Note: the PDK is modified. The flow below ran on ASAP7 with modified .lib files, in which the cells' delays, pin capacitances and power were randomly rescaled. The results are therefore not those of the original ASAP7. The other PDK files (.lef, .gds, wire RC) are unchanged.

[src/rtl/fim_gram_fifo_ctrl.sv]
// rtl/fim_gram_fifo_ctrl.sv - FIFO controller sequencing an external fim_gram_sdp as storage
//
// Purpose: valid/ready push and pop interfaces over a simple dual-port RAM
// with RD_LAT read latency. A small flop prefetch buffer hides that latency
// so that one push and one pop per cycle are sustained.
//
// Ports:
//   clk, rst                      clock, synchronous active-high reset
//   in_valid/in_ready/in_data     push interface
//   out_valid/out_ready/out_data  pop interface (out_data is the head word)
//   ram_we/ram_waddr/ram_din      RAM write port
//   ram_raddr/ram_dout            RAM read port (dout valid RD_LAT cycles after raddr)
//   count                         words held in RAM + in flight + prefetch buffer
module fim_gram_fifo_ctrl #(
  parameter int ADDR_W = 4,
  parameter int DATA_W = 32,
  parameter int RD_LAT = 2
) (
  input  logic              clk,
  input  logic              rst,
  input  logic              in_valid,
  output logic              in_ready,
  input  logic [DATA_W-1:0] in_data,
  output logic              out_valid,
  input  logic              out_ready,
  output logic [DATA_W-1:0] out_data,
  output logic              ram_we,
  output logic [ADDR_W-1:0] ram_waddr,
  output logic [DATA_W-1:0] ram_din,
  output logic [ADDR_W-1:0] ram_raddr,
  input  logic [DATA_W-1:0] ram_dout,
  output logic [ADDR_W+1:0] count
);

  localparam int NB = RD_LAT + 1;
  localparam int BW = $clog2(NB + 1);

  generate
    if (RD_LAT != 1 && RD_LAT != 2) begin : g_bad_rd_lat
      $error("fim_gram_fifo_ctrl: RD_LAT must be 1 or 2");
    end
  endgenerate

  logic [ADDR_W:0]   wptr_q, wptr_d, rptr_q, rptr_d, wptr_vis_q, wptr_vis_d;
  logic [RD_LAT-1:0] pipe_q, pipe_d;
  logic [DATA_W-1:0] buf_q [NB];
  logic [DATA_W-1:0] buf_d [NB];
  logic [BW-1:0]     buf_cnt_q, buf_cnt_d;
  logic [ADDR_W+1:0] count_q, count_d;
  logic              push, pop, issue, cap;
  logic [3:0]        inflight, credit;
  logic [BW-1:0]     cap_idx;

  always_comb begin
    // RAM full when pointers differ only in the wrap bit.
    in_ready  = ~rst & ((wptr_q[ADDR_W] == rptr_q[ADDR_W]) |
                        (wptr_q[ADDR_W-1:0] != rptr_q[ADDR_W-1:0]));
    out_valid = ~rst & (buf_cnt_q != '0);
    out_data  = buf_q[0];
    push      = in_valid & in_ready;
    pop       = out_valid & out_ready;

    ram_we    = push;
    ram_waddr = wptr_q[ADDR_W-1:0];
    ram_din   = in_data;
    ram_raddr = rptr_q[ADDR_W-1:0];
    count     = count_q;

    inflight = '0;
    for (int i = 0; i < RD_LAT; i++) inflight = inflight + {3'b0, pipe_q[i]};

    // Credit: every issued read must have a buffer slot once it lands,
    // counting the slot freed by a pop in this same cycle.
    credit = inflight + 4'(buf_cnt_q) - {3'b0, pop};
    issue  = (wptr_vis_q != rptr_q) & (credit < 4'(NB));
    cap    = pipe_q[RD_LAT-1];

    wptr_d     = wptr_q + {{ADDR_W{1'b0}}, push};
    rptr_d     = rptr_q + {{ADDR_W{1'b0}}, issue};
    // Reads only target entries written at least two cycles ago.
    wptr_vis_d = wptr_q;

    pipe_d    = pipe_q;
    pipe_d[0] = issue;
    for (int i = 1; i < RD_LAT; i++) pipe_d[i] = pipe_q[i-1];

    for (int i = 0; i < NB; i++) buf_d[i] = buf_q[i];
    if (pop) begin
      for (int i = 0; i < NB - 1; i++) buf_d[i] = buf_q[i+1];
    end
    // Capture lands behind the remaining entries, after any pop shift.
    cap_idx = buf_cnt_q - {{(BW-1){1'b0}}, pop};
    if (cap) buf_d[cap_idx] = ram_dout;
    buf_cnt_d = buf_cnt_q + {{(BW-1){1'b0}}, cap} - {{(BW-1){1'b0}}, pop};

    count_d = count_q;
    if (push && !pop)      count_d = count_q + 1'b1;
    else if (pop && !push) count_d = count_q - 1'b1;
  end

  always_ff @(posedge clk) begin
    if (rst) begin
      wptr_q     <= '0;
      rptr_q     <= '0;
      wptr_vis_q <= '0;
      pipe_q     <= '0;
      buf_cnt_q  <= '0;
      count_q    <= '0;
      for (int i = 0; i < NB; i++) buf_q[i] <= '0;
    end else begin
      wptr_q     <= wptr_d;
      rptr_q     <= rptr_d;
      wptr_vis_q <= wptr_vis_d;
      pipe_q     <= pipe_d;
      buf_cnt_q  <= buf_cnt_d;
      count_q    <= count_d;
      for (int i = 0; i < NB; i++) buf_q[i] <= buf_d[i];
    end
  end

endmodule
[config.mk]
export PLATFORM = asap7
export DESIGN_NAME = fim_gram_fifo_ctrl
export DESIGN_NICKNAME = d
export VERILOG_FILES = /design/src/rtl/fim_gram_fifo_ctrl.sv
export SDC_FILE = /design/constraint.sdc
export NUM_CORES = 1
export LEC_CHECK = 0
export BC_NLDM_LIB_FILES = /design/modified/asap7sc7p5t_AO_RVT_FF_nldm_211120.lib /design/modified/asap7sc7p5t_INVBUF_RVT_FF_nldm_220122.lib /design/modified/asap7sc7p5t_OA_RVT_FF_nldm_211120.lib /design/modified/asap7sc7p5t_SIMPLE_RVT_FF_nldm_211120.lib /design/modified/asap7sc7p5t_SEQ_RVT_FF_nldm_220123.lib
export BUFFER_PORTS_ARGS = -buffer_cell BUFx3_ASAP7_75t_R
export CAP_MARGIN = 20
export CORE_MARGIN = 1
export CORE_UTILIZATION = 60
export CORNER = BC
export DETAILED_ROUTE_END_ITERATION = 7
export PLACE_DENSITY = 0.9
export SLEW_MARGIN = 30
export SYNTH_ARGS = -nofsm -noshare
export SYNTH_HDL_FRONTEND = slang
export SYNTH_SLANG_ARGS = --single-unit
[constraint.sdc]
# times in ps, capacitances in fF
create_clock -name clk -period 670 [get_ports clk]
set_input_delay 100.5 -clock clk [delete_from_list [all_inputs] [get_ports clk]]
set_output_delay 100.5 -clock clk [all_outputs]
set_load 2 [all_outputs]
[asap7_excerpts/config.mk]
# From asap7/config.mk (excerpt)
# The design's config.mk overrides what is set with ?=.
export DONT_USE_CELLS          = *x1p*_ASAP7* *xp*_ASAP7*
export DONT_USE_CELLS          += SDF* ICG*
export MIN_ROUTING_LAYER       ?= M2
export MIN_CLK_ROUTING_LAYER   ?= M4
export MAX_ROUTING_LAYER       ?= M7
[asap7_excerpts/tech.lef]
# From asap7/lef/asap7_tech_1x_201209.lef (excerpt)
LAYER M1
  TYPE ROUTING ;
  DIRECTION VERTICAL ;
  PITCH 0.036 ;
  WIDTH 0.018 ;
END M1
LAYER M2
  TYPE ROUTING ;
  DIRECTION HORIZONTAL ;
  WIDTH 0.018 ;
  PITCH 0.045 0.036 ;
END M2
LAYER M3
  TYPE ROUTING ;
  DIRECTION VERTICAL ;
  PITCH 0.036 ;
  WIDTH 0.018 ;
END M3
LAYER M4
  TYPE ROUTING ;
  DIRECTION HORIZONTAL ;
  PITCH 0.048 ;
  WIDTH 0.024 ;
END M4
LAYER M5
  TYPE ROUTING ;
  DIRECTION VERTICAL ;
  PITCH 0.048 ;
  WIDTH 0.024 ;
END M5
LAYER M6
  TYPE ROUTING ;
  DIRECTION HORIZONTAL ;
  PITCH 0.064 ;
  WIDTH 0.032 ;
END M6
LAYER M7
  TYPE ROUTING ;
  DIRECTION VERTICAL ;
  PITCH 0.064 ;
  WIDTH 0.032 ;
  TYPE ROUTING ;
  DIRECTION VERTICAL ;
END M7
# From asap7/lef/asap7sc7p5t_28_R_1x_220121a.lef (excerpt)
SITE asap7sc7p5t
  CLASS CORE ;
  SIZE 0.054 BY 0.270 ;
END asap7sc7p5t
[asap7_excerpts/setRC.tcl]
# From asap7/setRC.tcl (excerpt)
# kohm/um and fF/um, for estimates until the routed wires are extracted.
set_layer_rc -layer M2 -resistance 4.62311E-02 -capacitance 1.84542E-01
set_layer_rc -layer M3 -resistance 3.63251E-02 -capacitance 1.53955E-01
set_layer_rc -layer M4 -resistance 2.03083E-02 -capacitance 1.89434E-01
set_layer_rc -layer M5 -resistance 1.93005E-02 -capacitance 1.71593E-01
set_layer_rc -layer M6 -resistance 1.18619E-02 -capacitance 1.76146E-01
set_layer_rc -layer M7 -resistance 1.25311E-02 -capacitance 1.47030E-01
set_wire_rc -signal -resistance 3.23151E-02 -capacitance 1.73323E-01
set_wire_rc -clock -resistance 5.13971E-02 -capacitance 1.44549E-01
[asap7_excerpts/modified/cells.lib]
/* modified .lib (not the original values) */
/* An excerpt, not the whole library; the values are the modified ones that the flow read. It holds,
   for a selection of cell families, the type with the most total area after synthesis of run 1. It
   also covers part of the worst setup path after layout of run 1. Delay tables are given for some
   arcs of that path, cut to the rows and columns near its slews and loads. Of an arc's conditions,
   only those that set its delay on the path are kept. The other tables are samples, cut to their
   first index points. Units and nominal conditions, the same in each file, are given once.
   Everything else is left out. */
/* /design/modified/asap7sc7p5t_AO_RVT_FF_nldm_211120.lib (modified) */
library (asap7sc7p5t_AO_RVT_FF_nldm_211120) {
  delay_model : table_lookup;
  capacitive_load_unit (1,ff);
  leakage_power_unit : "1pW";
  time_unit : "1ps";
  voltage_unit : "1V";
  nom_voltage : 0.77;
  lu_table_template (delay_template_7x7_x1) {
    variable_1 : input_net_transition;
    variable_2 : total_output_net_capacitance;
  }
  power_lut_template (power_template_7x7_x1) {
    variable_1 : input_transition_time;
    variable_2 : total_output_net_capacitance;
  }
  cell (AOI211x1_ASAP7_75t_R) {
    area : 0.17496;
    leakage_power () {
      value : 44.4667;
    }
    pin (Y) {
      direction : output;
      function : "(!A1 * !B * !C) + (!A2 * !B * !C)";
      max_capacitance : 46.08;
      timing () {
        related_pin : "B";
        timing_sense : negative_unate;
        timing_type : combinational;
        when : "(!A1 * A2 * !C)";
        cell_fall (delay_template_7x7_x1) {
          index_1 ("80, 160, 320");
          index_2 ("0.72, 1.44, 2.88");
          values ( \
            "12.7372, 15.5993, 20.4757", \
            "16.5883, 20.3576, 26.7359", \
            "21.4348, 26.5185, 34.8091" \
          );
        }
      }
      internal_power () {
        related_pin : "C";
        when : "(!A1 * !A2 * !B)";
        rise_power (power_template_7x7_x1) {
          index_1 ("5, 10, 20");
          index_2 ("0.72, 1.44, 2.88");
          values ( \
            "0.323399, 0.329037, 0.334117", \
            "0.316185, 0.320014, 0.325249", \
            "0.314737, 0.316431, 0.322401" \
          );
        }
      }
    }
    pin (A1) {
      direction : input;
      capacitance : 0.906612;
    }
    pin (A2) {
      direction : input;
      capacitance : 0.98703;
    }
    pin (B) {
      direction : input;
      capacitance : 0.965322;
    }
    pin (C) {
      direction : input;
      capacitance : 1.04908;
    }
  }
}
/* /design/modified/asap7sc7p5t_INVBUF_RVT_FF_nldm_220122.lib (modified) */
library (asap7sc7p5t_INVBUF_RVT_FF_nldm_211120) {
  lu_table_template (delay_template_7x7_x1) {
    variable_1 : input_net_transition;
    variable_2 : total_output_net_capacitance;
  }
  cell (BUFx2_ASAP7_75t_R) {
    area : 0.0729;
    leakage_power () {
      value : 86.1088;
    }
    pin (Y) {
      direction : output;
      function : "A";
      max_capacitance : 92.16;
    }
    pin (A) {
      direction : input;
      capacitance : 0.450093;
    }
  }
  cell (BUFx3_ASAP7_75t_R) {
    area : 0.08748;
    pin (Y) {
      direction : output;
      function : "A";
      max_capacitance : 92.16;
      timing () {
        related_pin : "A";
        timing_sense : positive_unate;
        timing_type : combinational;
        cell_rise (delay_template_7x7_x1) {
          index_1 ("40, 80");
          index_2 ("46.08, 92.16");
          values ( \
            "70.2875, 117.897", \
            "76.0147, 123.791" \
          );
        }
      }
    }
    pin (A) {
      direction : input;
      capacitance : 0.54094;
    }
  }
  cell (INVx1_ASAP7_75t_R) {
    area : 0.04374;
    leakage_power () {
      value : 28.0499;
    }
    pin (Y) {
      direction : output;
      function : "!A";
      max_capacitance : 46.08;
    }
    pin (A) {
      direction : input;
      capacitance : 0.731576;
    }
  }
  cell (INVx3_ASAP7_75t_R) {
    area : 0.0729;
    pin (Y) {
      direction : output;
      function : "!A";
      max_capacitance : 92.16;
      timing () {
        related_pin : "A";
        timing_sense : negative_unate;
        timing_type : combinational;
        cell_rise (delay_template_7x7_x1) {
          index_1 ("40, 80");
          index_2 ("11.52, 23.04");
          values ( \
            "25.4248, 36.8607", \
            "33.9239, 49.2071" \
          );
        }
      }
    }
    pin (A) {
      direction : input;
      capacitance : 2.09661;
    }
  }
}
/* /design/modified/asap7sc7p5t_OA_RVT_FF_nldm_211120.lib (modified) */
library (asap7sc7p5t_OA_RVT_FF_nldm_211120) {
  lu_table_template (delay_template_7x7_x1) {
    variable_1 : input_net_transition;
    variable_2 : total_output_net_capacitance;
  }
  cell (OA211x2_ASAP7_75t_R) {
    area : 0.11664;
    leakage_power () {
      value : 103.278;
    }
    pin (Y) {
      direction : output;
      function : "(A1 * B * C) + (A2 * B * C)";
      max_capacitance : 92.16;
    }
    pin (A1) {
      direction : input;
      capacitance : 0.514108;
    }
    pin (A2) {
      direction : input;
      capacitance : 0.541898;
    }
    pin (B) {
      direction : input;
      capacitance : 0.415166;
    }
    pin (C) {
      direction : input;
      capacitance : 0.424898;
    }
  }
  cell (OA21x2_ASAP7_75t_R) {
    area : 0.10206;
    pin (Y) {
      direction : output;
      function : "(A1 * B) + (A2 * B)";
      max_capacitance : 92.16;
      timing () {
        related_pin : "A2";
        timing_sense : positive_unate;
        timing_type : combinational;
        cell_rise (delay_template_7x7_x1) {
          index_1 ("5, 10, 20");
          index_2 ("23.04, 46.08, 92.16");
          values ( \
            "37.6822, 62.9346, 113.358", \
            "38.843, 64.0948, 114.519", \
            "41.0967, 66.3566, 116.784" \
          );
        }
      }
    }
    pin (A1) {
      direction : input;
      capacitance : 0.587439;
    }
    pin (A2) {
      direction : input;
      capacitance : 0.616065;
    }
    pin (B) {
      direction : input;
      capacitance : 0.604505;
    }
  }
}
/* /design/modified/asap7sc7p5t_SIMPLE_RVT_FF_nldm_211120.lib (modified) */
library (asap7sc7p5t_SIMPLE_RVT_FF_nldm_250407) {
  lu_table_template (delay_template_7x7) {
    variable_1 : input_net_transition;
    variable_2 : total_output_net_capacitance;
  }
  power_lut_template (power_template_7x7) {
    variable_1 : input_transition_time;
    variable_2 : total_output_net_capacitance;
  }
  cell (AND2x2_ASAP7_75t_R) {
    area : 0.08748;
    cell_leakage_power : 72.1977;
    leakage_power () {
      value : 72.1977;
    }
    pin (Y) {
      direction : output;
      function : "(A * B)";
      max_capacitance : 92.16;
      internal_power () {
        related_pin : "B";
        rise_power (power_template_7x7) {
          index_1 ("5, 10");
          index_2 ("1.44, 2.88");
          values ( \
            "0.733392, 0.757883", \
            "0.722302, 0.743709" \
          );
        }
      }
    }
    pin (A) {
      direction : input;
      capacitance : 0.565527;
    }
    pin (B) {
      direction : input;
      capacitance : 0.577011;
    }
  }
  cell (AND4x1_ASAP7_75t_R) {
    area : 0.10206;
    pin (Y) {
      direction : output;
      function : "(A * B * C * D)";
      max_capacitance : 46.08;
      timing () {
        related_pin : "C";
        timing_sense : positive_unate;
        timing_type : combinational;
        cell_rise (delay_template_7x7) {
          index_1 ("80, 160");
          index_2 ("0.72, 1.44");
          values ( \
            "34.35, 37.9357", \
            "40.5669, 44.3346" \
          );
        }
      }
    }
    pin (A) {
      direction : input;
      capacitance : 0.65759;
    }
    pin (B) {
      direction : input;
      capacitance : 0.613859;
    }
    pin (C) {
      direction : input;
      capacitance : 0.612111;
    }
    pin (D) {
      direction : input;
      capacitance : 0.630056;
    }
  }
  cell (FAx1_ASAP7_75t_R) {
    area : 0.20412;
    cell_leakage_power : 101.801;
    leakage_power () {
      value : 101.801;
    }
    pin (CON) {
      direction : output;
      function : "(!A * !B) + (!A * !CI) + (!B * !CI)";
      max_capacitance : 46.08;
      timing () {
        related_pin : "A";
        timing_sense : negative_unate;
        timing_type : combinational;
        cell_rise (delay_template_7x7) {
          index_1 ("5, 10");
          index_2 ("0.72, 1.44, 2.88");
          values ( \
            "16.7149, 21.2129, 30.1102", \
            "18.3265, 22.8397, 31.7634" \
          );
        }
      }
    }
    pin (SN) {
      direction : output;
      function : "(A * B * !CI) + (A * !B * CI) + (!A * B * CI) + (!A * !B * !CI)";
      max_capacitance : 46.08;
    }
    pin (A) {
      direction : input;
      capacitance : 1.45073;
    }
    pin (B) {
      direction : input;
      capacitance : 1.59181;
    }
    pin (CI) {
      direction : input;
      capacitance : 1.17242;
    }
  }
  cell (NAND2x1_ASAP7_75t_R) {
    area : 0.08748;
    cell_leakage_power : 38.7021;
    leakage_power () {
      value : 38.7021;
    }
    pin (Y) {
      direction : output;
      function : "(!A) + (!B)";
      max_capacitance : 46.08;
      timing () {
        related_pin : "A";
        timing_sense : negative_unate;
        timing_type : combinational;
        cell_rise (delay_template_7x7) {
          index_1 ("5, 10, 20");
          index_2 ("0.72, 1.44");
          values ( \
            "7.59984, 9.56206", \
            "9.2061, 11.18", \
            "12.0484, 14.3971" \
          );
        }
      }
    }
    pin (A) {
      direction : input;
      capacitance : 0.884764;
    }
    pin (B) {
      direction : input;
      capacitance : 0.886051;
    }
  }
  cell (NOR2x1_ASAP7_75t_R) {
    area : 0.08748;
    cell_leakage_power : 25.6888;
    leakage_power () {
      value : 25.6888;
    }
    pin (Y) {
      direction : output;
      function : "(!A * !B)";
      max_capacitance : 46.08;
      timing () {
        related_pin : "A";
        timing_sense : negative_unate;
        timing_type : combinational;
        cell_rise (delay_template_7x7) {
          index_1 ("5, 10, 20");
          index_2 ("0.72, 1.44, 2.88");
          values ( \
            "5.69748, 7.28375, 10.3863", \
            "6.72087, 8.35777, 11.4758", \
            "8.03932, 9.99096, 13.4556" \
          );
        }
      }
    }
    pin (A) {
      direction : input;
      capacitance : 0.904235;
    }
    pin (B) {
      direction : input;
      capacitance : 0.916478;
    }
  }
  cell (OR4x1_ASAP7_75t_R) {
    area : 0.10206;
    cell_leakage_power : 43.7057;
    leakage_power () {
      value : 43.7057;
    }
    pin (Y) {
      direction : output;
      function : "(A) + (B) + (C) + (D)";
      max_capacitance : 46.08;
      timing () {
        related_pin : "A";
        timing_sense : positive_unate;
        timing_type : combinational;
        cell_rise (delay_template_7x7) {
          index_1 ("5, 10");
          index_2 ("0.72, 1.44, 2.88");
          values ( \
            "8.55874, 10.3259, 13.64", \
            "9.78163, 11.5509, 14.8747" \
          );
        }
      }
    }
    pin (A) {
      direction : input;
      capacitance : 0.630653;
    }
    pin (B) {
      direction : input;
      capacitance : 0.589099;
    }
    pin (C) {
      direction : input;
      capacitance : 0.587841;
    }
    pin (D) {
      direction : input;
      capacitance : 0.605225;
    }
  }
  cell (XNOR2x2_ASAP7_75t_R) {
    area : 0.16038;
    cell_leakage_power : 109.599;
    leakage_power () {
      value : 109.599;
    }
    pin (Y) {
      direction : output;
      function : "(A * B) + (!A * !B)";
      max_capacitance : 92.16;
      timing () {
        related_pin : "A";
        timing_sense : non_unate;
        timing_type : combinational;
        cell_rise (delay_template_7x7) {
          index_1 ("5, 10");
          index_2 ("1.44, 2.88, 5.76");
          values ( \
            "14.7221, 16.3319, 19.2222", \
            "15.5424, 17.1561, 20.0434" \
          );
        }
      }
    }
    pin (A) {
      direction : input;
      capacitance : 0.984838;
    }
    pin (B) {
      direction : input;
      capacitance : 0.923049;
    }
  }
}
/* /design/modified/asap7sc7p5t_SEQ_RVT_FF_nldm_220123.lib (modified) */
library (asap7sc7p5t_SEQ_RVT_FF_nldm_220123) {
  lu_table_template (delay_template_7x7) {
    variable_1 : input_net_transition;
    variable_2 : total_output_net_capacitance;
  }
  power_lut_template (passive_power_template_7x1) {
    variable_1 : input_transition_time;
  }
  cell (DFFHQNx1_ASAP7_75t_R) {
    area : 0.2916;
    leakage_power () {
      value : 152.205;
    }
    pin (QN) {
      direction : output;
      function : "IQN";
      max_capacitance : 46.08;
      timing () {
        related_pin : "CLK";
        timing_sense : non_unate;
        timing_type : rising_edge;
        cell_rise (delay_template_7x7) {
          index_1 ("5, 10, 20");
          index_2 ("0.72, 1.44");
          values ( \
            "31.0545, 34.1193", \
            "32.5016, 35.5298", \
            "34.8604, 37.927" \
          );
        }
      }
    }
    pin (CLK) {
      direction : input;
      capacitance : 0.360187;
      internal_power () {
        when : "(!D * !QN)";
        fall_power (passive_power_template_7x1) {
          index_1 ("5, 10, 20");
          values ( \
            "0.846728, 0.839893, 0.83381" \
          );
        }
      }
    }
    pin (D) {
      direction : input;
      capacitance : 0.428731;
    }
    ff (IQN,IQNN) {
      clocked_on : "CLK";
      next_state : "!D";
    }
  }
}
(results with the modified .lib)
# --- Yosys cells after proc, flatten, opt, wreduce, memory -nomap -nowiden ---
# Memory sizes are Yosys's and may differ from the RTL's.
# Index checks and enable logic that the tools add are counted.
op_classes:
  n_addsub: 10
  multipliers: 0
  div_mod_pow: 0
  order_cmp: 3
  eq_ne: 3
  shift: 0
  n_mux: 13
  bitwise: 11
  n_reduce_logical: 7
op_table:
  columns: ["cell", "n"]
  rows:
  - ["two-way mux 32 bit", 4]
  - ["bitwise mux 96 bit", 1]
  - ["two-way mux 96 bit", 1]
  - ["demux 32 bit (select 2 bit)", 1]
  - ["two-way mux 64 bit", 1]
  - ["two-way mux 6 bit", 2]
  - ["adder 5 x 1 -> 5 bit", 2]
  - ["adder 6 x 1 -> 6 bit (second input constant)", 1]
  - ["subtractor 6 x 1 -> 6 bit (second input constant)", 1]
  - ["bitwise AND 1 bit", 5]
  - ["inequality test 5 bit", 1]
  - ["less-than comparator 4 x 2 -> 1 bit (second input constant)", 1]
  - ["inequality test 4 bit", 1]
  - ["OR 1 bit", 4]
  - ["nonzero test 2 bit", 2]
  - ["subtractor 2 x 1 -> 2 bit", 2]
  - ["subtractor 3 x 1 -> 4 bit", 1]
  - ["adder 2 x 2 -> 3 bit", 1]
  - ["greater-or-equal comparator 3 bit (second input constant)", 1]
  - ["logical AND 1 bit", 3]
  - ["less-than comparator 3 x 1 -> 1 bit (second input constant)", 1]
  - ["two-way mux 1 bit", 3]
  - ["NOT 2 -> 3 bit", 1]
  - ["adder 1 x 1 -> 2 bit", 1]
  - ["4 further kinds", 5]
word_totals:
  regBits: 25
  latchBits: 0
  ramBits: 96
  romBits: 0
  input_bits: 68
  out_inout_bits: 81
  elab_cells: 54
  mem_count: 1
mem_list:
  columns: ["memory", "depth", "width", "read_ports", "rd_clocked_by_memory_dff", "write_ports", "line_no", "rtl"]
  rows:
  - ["buf_q", 3, 32, 3, 0, 3, "46", "logic [DATA_W-1:0] buf_q [NB];"]

# --- Longest topological paths before layout ---
# Gate-level depths: netlist of run 1.
depth:
  word_depth: 12
  mapped_depth: 14
  mapped_depth_nobuf: 12

# --- Worst setup path before layout of run 1 ---
# OpenSTA, ideal clock, no wires.
synth_timing:
  kind: "input -> register"
  from: "in out_ready"
  to: "reg count_q[5] (netlist: count[5])"
  setup_ps: 14.1
  arrival_ps: 362.9
  required_time_ps: 655.9
  slack_ps: 293.1
  cell_stages: 14
  path_buffers: 3
  path_cell_list: "BUFx2 -> INVx1 -> OR3x1 -> BUFx6f -> BUFx4f -> AND3x1 -> INVx1 -> FAx1 -> INVx1 -> FAx1 -> AND4x1 -> OA21x2 -> OAI21x1 -> NAND2x1"
synth_between:
  elab_chain_cells: 4
  word_cells_on_any_way: 6
  classes_between: "mux (1); bitwise (1); reduce/logical (4)"
synth_rtl:
  columns: ["item", "line_no", "rtl"]
  rows:
  - ["from (decl)", "25", "input logic out_ready,"]
  - ["bitwise AND 1 bit *", "61", "pop = out_valid & out_ready;"]
  - ["zero test 1 bit", "97", "if (push && !pop) count_d = count_q + 1'b1;"]
  - ["logical AND 1 bit", "97", null]
  - ["two-way mux 6 bit / nonzero test 2 bit (equally long branches)", null, null]
  - ["to (signal assigned)", "116", "count_q <= count_d;"]
  - ["to (decl)", "49", "logic [ADDR_W+1:0] count_q, count_d;"]
# Mark *: on every way between the ends. The rest lies on a longest branch, timed or not.
# A chain may end at the register's enable or synchronous reset.

# --- The excerpt's cells in the synthesized netlist of run 1 ---
synth_cell_usage:
  columns: ["cell_type", "n", "area_um2"]
  rows:
  - ["DFFHQNx1", 121, 35.284]
  - ["AND2x2", 134, 11.722]
  - ["AOI211x1", 65, 11.372]
  - ["BUFx2", 105, 7.654]
  - ["OA211x2", 36, 4.199]
  - ["NAND2x1", 37, 3.237]
  - ["INVx1", 59, 2.581]
  - ["BUFx3", 23, 2.012]
  - ["NOR2x1", 13, 1.137]
  - ["AND4x1", 9, 0.919]
  - ["OR4x1", 9, 0.919]
  - ["FAx1", 2, 0.408]
  - ["OA21x2", 4, 0.408]
  - ["XNOR2x2", 2, 0.321]
  - ["INVx3", 1, 0.073]
  - ["other types (23)", 136, 14.055]
  - ["all cells", 756, 96.301]

# --- Cell delays on the worst setup path of the routed design of run 1 ---
# Extracted parasitics: loads include the wires, and delays are computed at the effective capacitance, not at the whole load.
layout_path_start:
  kind: "input -> register"
  port_arrival_ps: 100.5
layout_path_arcs:
  columns: ["cell_type", "pins", "edge_in_out", "input_wire_delay_ps", "input_transition_ps", "output_load_fF", "cell_delay_ps"]
  rows:
  - ["BUFx3", "A->Y", "fall->fall", 0.1, 0.2, 19.94, 27.4]
  - ["INVx3", "A->Y", "fall->rise", 6.2, 50.2, 22.76, 36.5]
  - ["BUFx3", "A->Y", "rise->rise", 1.3, 61.2, 58.23, 66.9]
  - ["AND4x1", "C->Y", "rise->rise", 2.4, 156.8, 0.65, 39.9]
  - ["OA21x2", "A2->Y", "rise->rise", 0.0, 14.1, 60.68, 68.1]
  - ["AOI211x1", "B->Y", "rise->fall", 29.7, 189.4, 0.77, 17.8]
  - ["AO21x1", "B->Y", "fall->fall", 0.1, 29.0, 0.79, 14.5]
  - ["AND2x2", "B->Y", "fall->fall", 0.1, 7.9, 0.48, 15.8]
layout_capture:
  arrival_ps: 427.2
  required_time_ps: 727.7
  slack_ps: 300.5

(results with the modified .lib)
==> results of run 1 <==
how the worst min path moves through the flow:
| stage | cells after the start | endpoint | from | slack [ps] |
|---|---|---|---|---|
| floorplan | 2 | count[5] | count[5] | 35 |
| global placement | 1 | pipe_q[1] | pipe_q[0] | 37 |
| detailed placement | 1 | pipe_q[1] | pipe_q[0] | 38 |
| CTS | 2 | count[5] | count[5] | 38 |
| global route | 1 | pipe_q[1] | pipe_q[0] | 40 |
| finish | 2 | count[5] | count[5] | 38 |
stage by stage:
step | total power, W | instance area, um^2 | std cells | hold WS [ps] | util
floorplan | 0.0006400 | 96.30 | 756 | 35.07 | -
global placement | 0.0006565 | 95.88 | 800 | 37.03 | 0.6109
detailed placement | 0.0006612 | 95.88 | 800 | 37.86 | 0.6109
CTS | 0.0008937 | 100.6 | 832 | 38.44 | 0.6409
global route | 0.0009163 | 101.2 | 834 | 39.68 | 0.6450
finish | 0.0008935 | 101.2 | 834 | 38.46 | 0.6450
cell type report:
type	instances	area, um^2	share of cell area
clock buffer	24	4.287	0.04234
clock inverter	8	0.4228	0.004177
inverter	62	2.770	0.02737
multi-input combinational	437	47.44	0.4687
sequential	121	35.28	0.3486
tap	92	2.683	0.02650
timing repair buffer	90	8.340	0.08239
critical path: stages:
cell and delay [ps]:
BUFx3 27, INVx3 37, BUFx3 67, AND4x1 40
OA21x2 68, AOI211x1 18, AO21x1 14, AND2x2 16
layout by cell type (no fill, tap or decap), drive strengths merged, types with 8 or more instances in the layout:
| master | count |
|---|---|
| DFFHQN | 121 |
| BUF | 114 |
| AND3 | 8 |
| INV | 70 |
| AO21 | 77 |
| OR4 | 9 |
| AOI211 | 65 |
| OR3 | 8 |
| NAND2 | 37 |
| AND2 | 134 |
| NOR2 | 13 |
| OA211 | 36 |
| AND4 | 9 |
sequential cells by signal, indices dropped and copies added (netlist names):
signal,count
buf_cnt_q,2
buf_q,96
count,6
pipe_q,2
rptr_q,5
wptr_q,5
wptr_vis_q,5
cell families after synthesis:
group,Yosys count,synth area share
AOI/OAI and AO/OA,205,0.2704
DFF,121,0.3664
xor gates and xnor gates,5,0.008478
and+or+nand+nor,224,0.2082
adders and majority gates,3,0.005602
buffers and inverters,198,0.1410
metal layers:
layer	wire length, um	vias to the layer above
M7	0	-
M6	3	0
M5	62	16
M4	186	102
M3	812	355
M2	562	3265
M1	-	2415
power by group through the flow:
stage / Sequential [W] / Combinational, W / Clock [W]
6_report: 0.000400 / 0.000255 / 0.000239
3_3_place_gp: 0.000409 / 0.000248 / 0
5_1_grt: 0.000401 / 0.000265 / 0.000250
2_1_floorplan: 0.000398 / 0.000241 / 0
3_5_place_dp: 0.000409 / 0.000252 / 0
4_1_cts: 0.000399 / 0.000253 / 0.000241
==> results.py, run 1 <==
metrics = {
    "yosys": {
        "synthDistinctLibCells": 38,
        "synthArstFlopShare": 0,
        "synth-main-ff-cell": "DFFHQNx1",
        "yosysMostFrequentCell": "AND2x2",
        "synth_area_leaders": "DFFHQNx1 (37%), AND2x2 (12%), AOI211x1 (12%), BUFx2 (7.9%), AO21x1 (7.0%)",
        "synth_area_um2": 96.30,
        "ys_seq_elements": 121,
        "syn_inst": 756,
        "synth_top_area_share": 0.3664,
        "yosysSeqAreaShare": 0.3664,
        "synth_warnings": 2,
        "synthTopCellsByCount": "AND2x2 (134), DFFHQNx1 (121), BUFx2 (105)",
        "synth_top_area_cell": "DFFHQNx1",
        "synth_nets": 826,
        "postSynthAreaPerCell_um2": 0.1274,
    },
    "worst_setup_path": {
        "end_kind": "flop",
        "r2r-start": "buf_cnt_q[1]",
        "worst_r2r_path_depth": 12,
        "reg2reg_slack_ps": 303,
        "cp.arrival_ps": 427,
        "startpoint": "rst",
        "crit_required_ps": 728,
        "endpoint": "buf_q[0][60]",
        "crit_type": "input pin to flop",
        "cp-start-kind": "input pin",
        "critical_path_peak_fanout": 86,
        "r2r-end": "count[5]",
    },
    "sta": {
        "max_freq_ghz": 2.706,
        "setup-violations-final": 0,
        "report.final.slew_viol_count": 0,
        "fin_crit_sh": 0.5515,
        "relSlewSlack": 0.3451,
        "period_needed_ps": 369.5,
        "tns_ps": 0,
        "finalClockSkew_ps": 3.576,
        "worst_slack_ps": 300.5,
        "hold_viol": 0,
        "rsz0062_at_grt": "no",
        "worst_pin_slew_ps": 209.6,
    },
    "power_and_ir_drop": {
        "power_density_nw_per_um2": 8827,
        "p_sw_frac": 0.2434,
        "power_switching_w": 0.0002175,
        "power_frac_seq": 0.447,
        "peakVddDrop_v": 0.002360,
        "power_leakage_nw": 61.32,
        "p_clk_frac": 0.268,
        "p_int_w": 0.0006760,
        "p_comb_frac": 0.285,
    },
    "grt": {
        "first_global_vias": 5831,
        "use_m4": 0.04318,
        "grtUsagem3": 0.1932,
        "grt_pass1_wl_um": 2670,
        "grt_max_degree": 87,
        "m2_usage": 0.1919,
        "overflow": 0,
        "grt_busiest_layer": "M3",
        "track_usage": 0.09366,
    },
    "floorplanning": {
        "boundaryPins": 149,
        "fp.dieW_um": 14.67,
        "row_count": 46,
        "die_h_um": 14.67,
        "start_util": 0.6136,
        "coreArea_um2": 156.9,
        "dieArea_um2": 215.2,
    },
    "clocking": {
        "numCtsBuffers": 17,
        "htree_levels": 4,
        "clockBufferDepth": 2,
        "clkSlewWorstSetupHoldPaths_ps": 11,
        "clk_latency_ps": 66,
        "cts_num_sinks": 121,
        "cts_hold_buf": 0,
        "cts_setup_buffers": 0,
        "cts_root_buffer": "BUFx4",
        "cts_tree": "built",
        "cts_resized": 0,
    },
    "final_layout": {
        "syn_to_final_growth_pct": 5.117,
        "final_nets": 799,
        "layout-drive-gt1-share": 0.4097,
        "fillers": 739,
        "diodes": 0,
    },
    "drt": {
        "vias_per_cell": 7.378,
        "drc_errors": 0,
        "wl_per_cell_um": 1.951,
        "routed_wl_um": 1627,
        "drtIter0Drc": 238,
        "postRouteAntennaNets": 0,
        "vias": 6153,
        "dr.pass1.iters": 4,
    },
    "run_status": {
        "status": "complete, no violations",
    },
    "place": {
        "dpl_worst_slack_ps": 230.8,
        "hpwl_um": 1091,
        "port-buffer-count": 84,
        "routabilityCongestion": 0.5390,
    },
    "job": {
        "max_cap_viol_count": 0,
    },
    "worst_hold_path": {
        "hold_class": "flop to flop",
    },
}
No activity file was read; power rests on OpenSTA's default activity.
==> inputs of run 2 (changes only) <==
- ABC_AREA: unset -> 1
- CORE_UTILIZATION: 60 -> 56
- PLACE_DENSITY: 0.9 -> 0.85
- clock period: 670 -> 350 ps (I/O delays scaled with it)
(results with the modified .lib)
==> results.py, run 2 <==
metrics = {
    "worst_setup_path": {
        "end_kind": "flop",
        "r2r-end": "count[5]",
        "r2r-start": "rptr_q[0]",
        "worst_r2r_path_depth": 15,
        "reg2reg_slack_ps": 57,
        "crit_type": "flop to flop",
        "crit_required_ps": 404,
        "cp.arrival_ps": 347,
        "critical_path_peak_fanout": 9,
        "cp-start-kind": "flop",
    },
    "sta": {
        "finalClockSkew_ps": 2.973,
        "relSlewSlack": 0.5881,
        "period_needed_ps": 292.6,
        "tns_ps": 0,
        "rsz0062_at_grt": "no",
        "worst_pin_slew_ps": 131.8,
        "report.final.slew_viol_count": 0,
        "max_freq_ghz": 3.417,
        "hold_viol": 0,
        "setup-violations-final": 0,
        "fin_crit_sh": 0.8360,
        "worst_slack_ps": 57.38,
    },
    "floorplanning": {
        "coreArea_um2": 163.8,
        "die_h_um": 14.95,
        "boundaryPins": 149,
        "fp.dieW_um": 14.95,
        "dieArea_um2": 223.4,
        "row_count": 47,
        "start_util": 0.5730,
    },
    "drt": {
        "postRouteAntennaNets": 0,
        "wl_per_cell_um": 1.951,
        "dr.pass1.iters": 4,
        "drtIter0Drc": 158,
        "vias_per_cell": 7.202,
        "vias": 6172,
        "routed_wl_um": 1672,
        "drc_errors": 0,
    },
    "place": {
        "hpwl_um": 1110,
        "dpl_worst_slack_ps": 50.68,
        "port-buffer-count": 84,
        "routabilityCongestion": 0.5483,
    },
    "yosys": {
        "synthTopCellsByCount": "BUFx2 (123), DFFHQNx1 (121), INVx1 (115)",
        "synth_top_area_share": 0.3760,
        "synth_top_area_cell": "DFFHQNx1",
        "syn_inst": 764,
        "postSynthAreaPerCell_um2": 0.1228,
        "ys_seq_elements": 121,
        "synth_warnings": 2,
        "yosysMostFrequentCell": "BUFx2",
        "synth_area_leaders": "DFFHQNx1 (38%), OA211x2 (12%), BUFx2 (9.6%), AO21x1 (6.8%), NAND2x1 (6.5%)",
        "synthArstFlopShare": 0,
        "yosysSeqAreaShare": 0.3760,
        "synth-main-ff-cell": "DFFHQNx1",
        "synth_nets": 834,
        "synth_area_um2": 93.85,
        "synthDistinctLibCells": 27,
    },
    "final_layout": {
        "layout-drive-gt1-share": 0.3408,
        "regArea_um2": 35.28,
        "regMostFlops": "buf_q",
        "final_cell_mix": "DFFHQNx1 (121), INVx1 (118), OA211x2 (96), BUFx3 (96), AO21x1 (73)",
        "largest_reg_flops": 96,
        "final_nets": 824,
        "fillers": 798,
        "multi_input_area_um2": 44.19,
        "mostFrequentLayoutCell": "DFFHQNx1",
        "syn_to_final_growth_pct": 7.038,
        "diodes": 0,
    },
    "job": {
        "max_cap_viol_count": 0,
    },
    "clocking": {
        "cts_tree": "built",
        "clk_latency_ps": 65,
        "htree_levels": 4,
        "cts_resized": 0,
        "cts_num_sinks": 121,
        "cts_hold_buf": 0,
        "cts_root_buffer": "BUFx4",
        "cts_setup_buffers": 0,
        "clkSlewWorstSetupHoldPaths_ps": 11,
        "numCtsBuffers": 17,
        "clockBufferDepth": 2,
    },
    "power_and_ir_drop": {
        "p_comb_frac": 0.268,
        "power_density_nw_per_um2": 16410,
        "p_sw_frac": 0.2452,
        "p_int_w": 0.001244,
        "power_switching_w": 0.0004042,
        "power_frac_seq": 0.458,
        "power_leakage_nw": 58.58,
        "peakVddDrop_v": 0.004244,
        "p_clk_frac": 0.274,
    },
    "grt": {
        "grt_max_degree": 79,
        "grt_pass1_wl_um": 2714,
        "first_global_vias": 5965,
        "track_usage": 0.09168,
        "overflow": 0,
    },
    "worst_hold_path": {
        "hold_class": "input pin to flop",
        "hold_depth": 3,
        "hp-start": "ram_dout[25]",
        "worstHoldEndpoint": "buf_q[0][57]",
    },
    "run_status": {
        "status": "complete, no violations",
    },
}
==> run 2: metal layers <==
| metal | up-vias | share of wire | wire (um) | track usage |
|---|---|---|---|---|
| M4 | 131 | 0.099 | 165 | 0.03159 |
| M5 | 8 | 0.046 | 77 | 0.03543 |
| M1 | 2412 | - | - | - |
| M7 | - | 0 | 0 | 0 |
| M6 | 0 | 0 | 0 | 0.001131 |
| M2 | 3269 | 0.36 | 604 | 0.1943 |
| M3 | 352 | 0.49 | 823 | 0.1855 |
==> run 2: power groups by stage <==
stage                     Combinational (W)  Sequential [W]  Clock [W]
after floorplan                    0.000403        0.000763          0
after global placement             0.000435        0.000773          0
after detailed placement           0.000441        0.000774          0
after CTS                          0.000443        0.000755   0.000455
after global routing               0.000461        0.000758   0.000472
final                              0.000441        0.000755   0.000452
==> run 2: area by class of cell <==
class                   instances  share of cell area
multi-input cells             400              0.4399
flip-flops and latches        121              0.3512
repair buffers                 97             0.08505
inverters                     117             0.05123
clock buffers                  24             0.04340
well taps                      94             0.02729
clock inverters                 4            0.001887
==> run 2: through the flow <==
stage	total power, W	hold WS, ps	area [um^2]	utilization	std cells
global route	0.001691	2.099	100.5	0.6134	857
CTS	0.001653	2.301	100.5	0.6134	857
floorplan	0.001166	35.11	93.85	-	764
global placement	0.001208	35.88	95.91	0.5856	829
finish	0.001648	5.924	100.5	0.6134	857
detailed placement	0.001214	36.41	95.91	0.5856	829
==> run 2: worst max-delay path by stage <==
stage	cells after the start	to	start	slack, ps
floorplan	14	count[5]	rst	55
global placement	9	buf_q[0][40]	rst	54
detailed placement	9	buf_q[0][40]	rst	51
CTS	15	count[5]	rptr_q[0]	59
global route	15	count[5]	rptr_q[0]	45
finish	15	count[5]	rptr_q[0]	57
==> run 2: cells by family (layout without fill, tap and decap cells) <==
| group | Yosys count | after routing | share of synthesized area |
|---|---|---|---|
| buffers and inverters | 243 | 242 | 0.1532 |
| adders and majority gates | 2 | 2 | 0.004350 |
| xor gates and xnor gates | 21 | 21 | 0.03589 |
| DFF | 121 | 121 | 0.3760 |
| AOI/OAI and AO/OA | 236 | 236 | 0.2931 |
| and+or+nand+nor | 141 | 141 | 0.1375 |
==> run 2: worst max-delay path: stages, from the launching register on <==
cell and delay, ps:
DFFHQNx1 50, XOR2x2 22, NOR2x1 6, AO31x2 12
NOR2x1 13, INVx1 12, NOR2x2 17, INVx1 17
FAx1 32, INVx1 13, FAx1 33, AOI21x1 9
AO21x1 13, XOR2x2 16, NAND2x1 6, AOI21x1 6
==> inputs of run 3 (changes only) <==
- CORE_UTILIZATION: 56 -> 51
- PLACE_DENSITY: 0.85 -> 0.82
- clock period: 350 -> 250 ps (I/O delays scaled with it)
(results with the modified .lib)
==> results.py, run 3 (synthesis gave the netlist of run 2 again) <==
metrics = {
    "run_status": {
        "status": "complete, no violations",
    },
    "floorplanning": {
        "row_count": 49,
        "start_util": 0.5255,
        "boundaryPins": 149,
        "dieArea_um2": 242.3,
        "coreArea_um2": 178.6,
        "fp.dieW_um": 15.57,
        "die_h_um": 15.57,
    },
    "sta": {
        "period_needed_ps": 235.2,
        "worst_pin_slew_ps": 146.0,
        "rsz0062_at_grt": "no",
        "hold_slack_ps": 3.681,
        "tns_ps": 0,
        "finalClockSkew_ps": 4.165,
        "setup-violations-final": 0,
        "relSlewSlack": 0.5438,
        "report.final.slew_viol_count": 0,
        "fin_crit_sh": 0.9406,
        "hold_viol": 0,
        "max_freq_ghz": 4.253,
    },
    "power_and_ir_drop": {
        "power_leakage_nw": 62.17,
        "p_total_w": 0.002339,
        "peakVddDrop_v": 0.005615,
        "power_density_nw_per_um2": 22380,
    },
    "worst_setup_path": {
        "crit_type": "flop to flop",
        "r2r-start": "wptr_q[1]",
        "end_kind": "flop",
        "r2r-end": "count[5]",
        "startpoint": "wptr_q[1]",
        "cp.arrival_ps": 291,
        "worst_r2r_path_depth": 15,
        "endpoint": "count[5]",
        "critical_path_peak_fanout": 5,
        "reg2reg_slack_ps": 15,
        "cp-start-kind": "flop",
        "crit_required_ps": 306,
    },
    "grt": {
        "use_m4": 0.03379,
        "grt_pass1_wl_um": 2672,
        "grtUsagem3": 0.1603,
        "overflow": 0,
        "grt_max_degree": 71,
        "grt_busiest_layer": "M2",
        "m2_usage": 0.1926,
        "track_usage": 0.08440,
        "first_global_vias": 5776,
    },
    "job": {
        "max_cap_viol_count": 0,
    },
    "clocking": {
        "cts_root_buffer": "BUFx4",
        "clkSlewWorstSetupHoldPaths_ps": 11,
        "clockBufferDepth": 2,
        "numCtsBuffers": 17,
        "cts_num_sinks": 121,
        "cts_tree": "built",
        "clk_latency_ps": 66,
        "htree_levels": 4,
    },
    "final_layout": {
        "final_cell_mix": "DFFHQNx1 (121), INVx1 (115), BUFx3 (108)",
        "utilization": 0.5852,
        "syn_to_final_growth_pct": 11.37,
        "mostFrequentLayoutCell": "DFFHQNx1",
        "regMostFlops": "buf_q",
        "layout-drive-gt1-share": 0.3824,
        "final_nets": 871,
        "largest_reg_flops": 96,
        "diodes": 0,
    },
    "drt": {
        "vias_per_cell": 6.923,
        "vias": 6272,
        "drc_errors": 0,
        "wl_per_cell_um": 1.825,
        "drtIter0Drc": 111,
        "routed_wl_um": 1653,
        "postRouteAntennaNets": 0,
        "dr.pass1.iters": 4,
    },
    "place": {
        "hpwl_um": 1066,
        "port-buffer-count": 84,
        "routabilityCongestion": 0.5474,
    },
    "worst_hold_path": {
        "hold_class": "input pin to flop",
    },
}
## run 3: critical path, cell delays in order (launching register included)
cell and delay [ps]:
DFFHQNx1 37, XOR2x2 19, NOR2x1 7, AO31x2 12
NOR2x2 10, INVx2 7, NOR2x2 7, INVx2 8
FAx1 23, INVx1 14, FAx1 30, AOI21x1 8
AO21x1 12, XOR2x2 16, NAND2x1 6, AOI21x1 6
## run 3: layout make-up
type	instances	area, um^2
multi-input combinational	400	44.25
clock buffer	22	4.374
timing repair buffer	144	12.36
inverter	117	5.205
sequential	121	35.28
tap	98	2.858
clock inverter	4	0.1895
fill	921	74.08
## run 3: through the flow
stage	area, um^2	setup WS [ps]	instances
floorplan	94.17	-11.14	764
global placement	97.63	18.30	848
detailed placement	97.63	15.91	848
CTS	104.5	15.30	906
global route	104.5	3.036	906
finish	104.5	14.85	906
## run 3: timing repair
item / 4_1_cts / 5_1_grt
hold buffers: 32 / 0
endpoints found under the hold margin: 64 / 0
setup buffers: 0 / 0
resized for setup: 0 / 0
## run 3: worst min path at each step
stage / cells past startpoint / endpoint / start / slack (ps)
3_3_place_gp: 1 / wptr_vis_q[4] / wptr_q[4] / 36
6_report: 4 / buf_q[0][56] / ram_dout[24] / 4
4_1_cts: 4 / buf_q[0][57] / ram_dout[25] / 1
3_5_place_dp: 1 / wptr_vis_q[4] / wptr_q[4] / 36
5_1_grt: 3 / buf_q[0][93] / ram_dout[29] / 0.5
2_1_floorplan: 1 / pipe_q[1] / pipe_q[0] / 35
## run 3: metal layers
layer | share of wire | wire [um]
M4 | 0.10 | 169
M7 | 0 | 0
M6 | 0.00060 | 1
M3 | 0.47 | 778
M5 | 0.036 | 60
M2 | 0.39 | 644
## run 3: power by group
group	internal [W]	total [W]	switching [W]
clock network	0.000426	0.000643	0.000217
logic	0.000335	0.000649	0.000313
registers	0.00101	0.00105	0.0000363
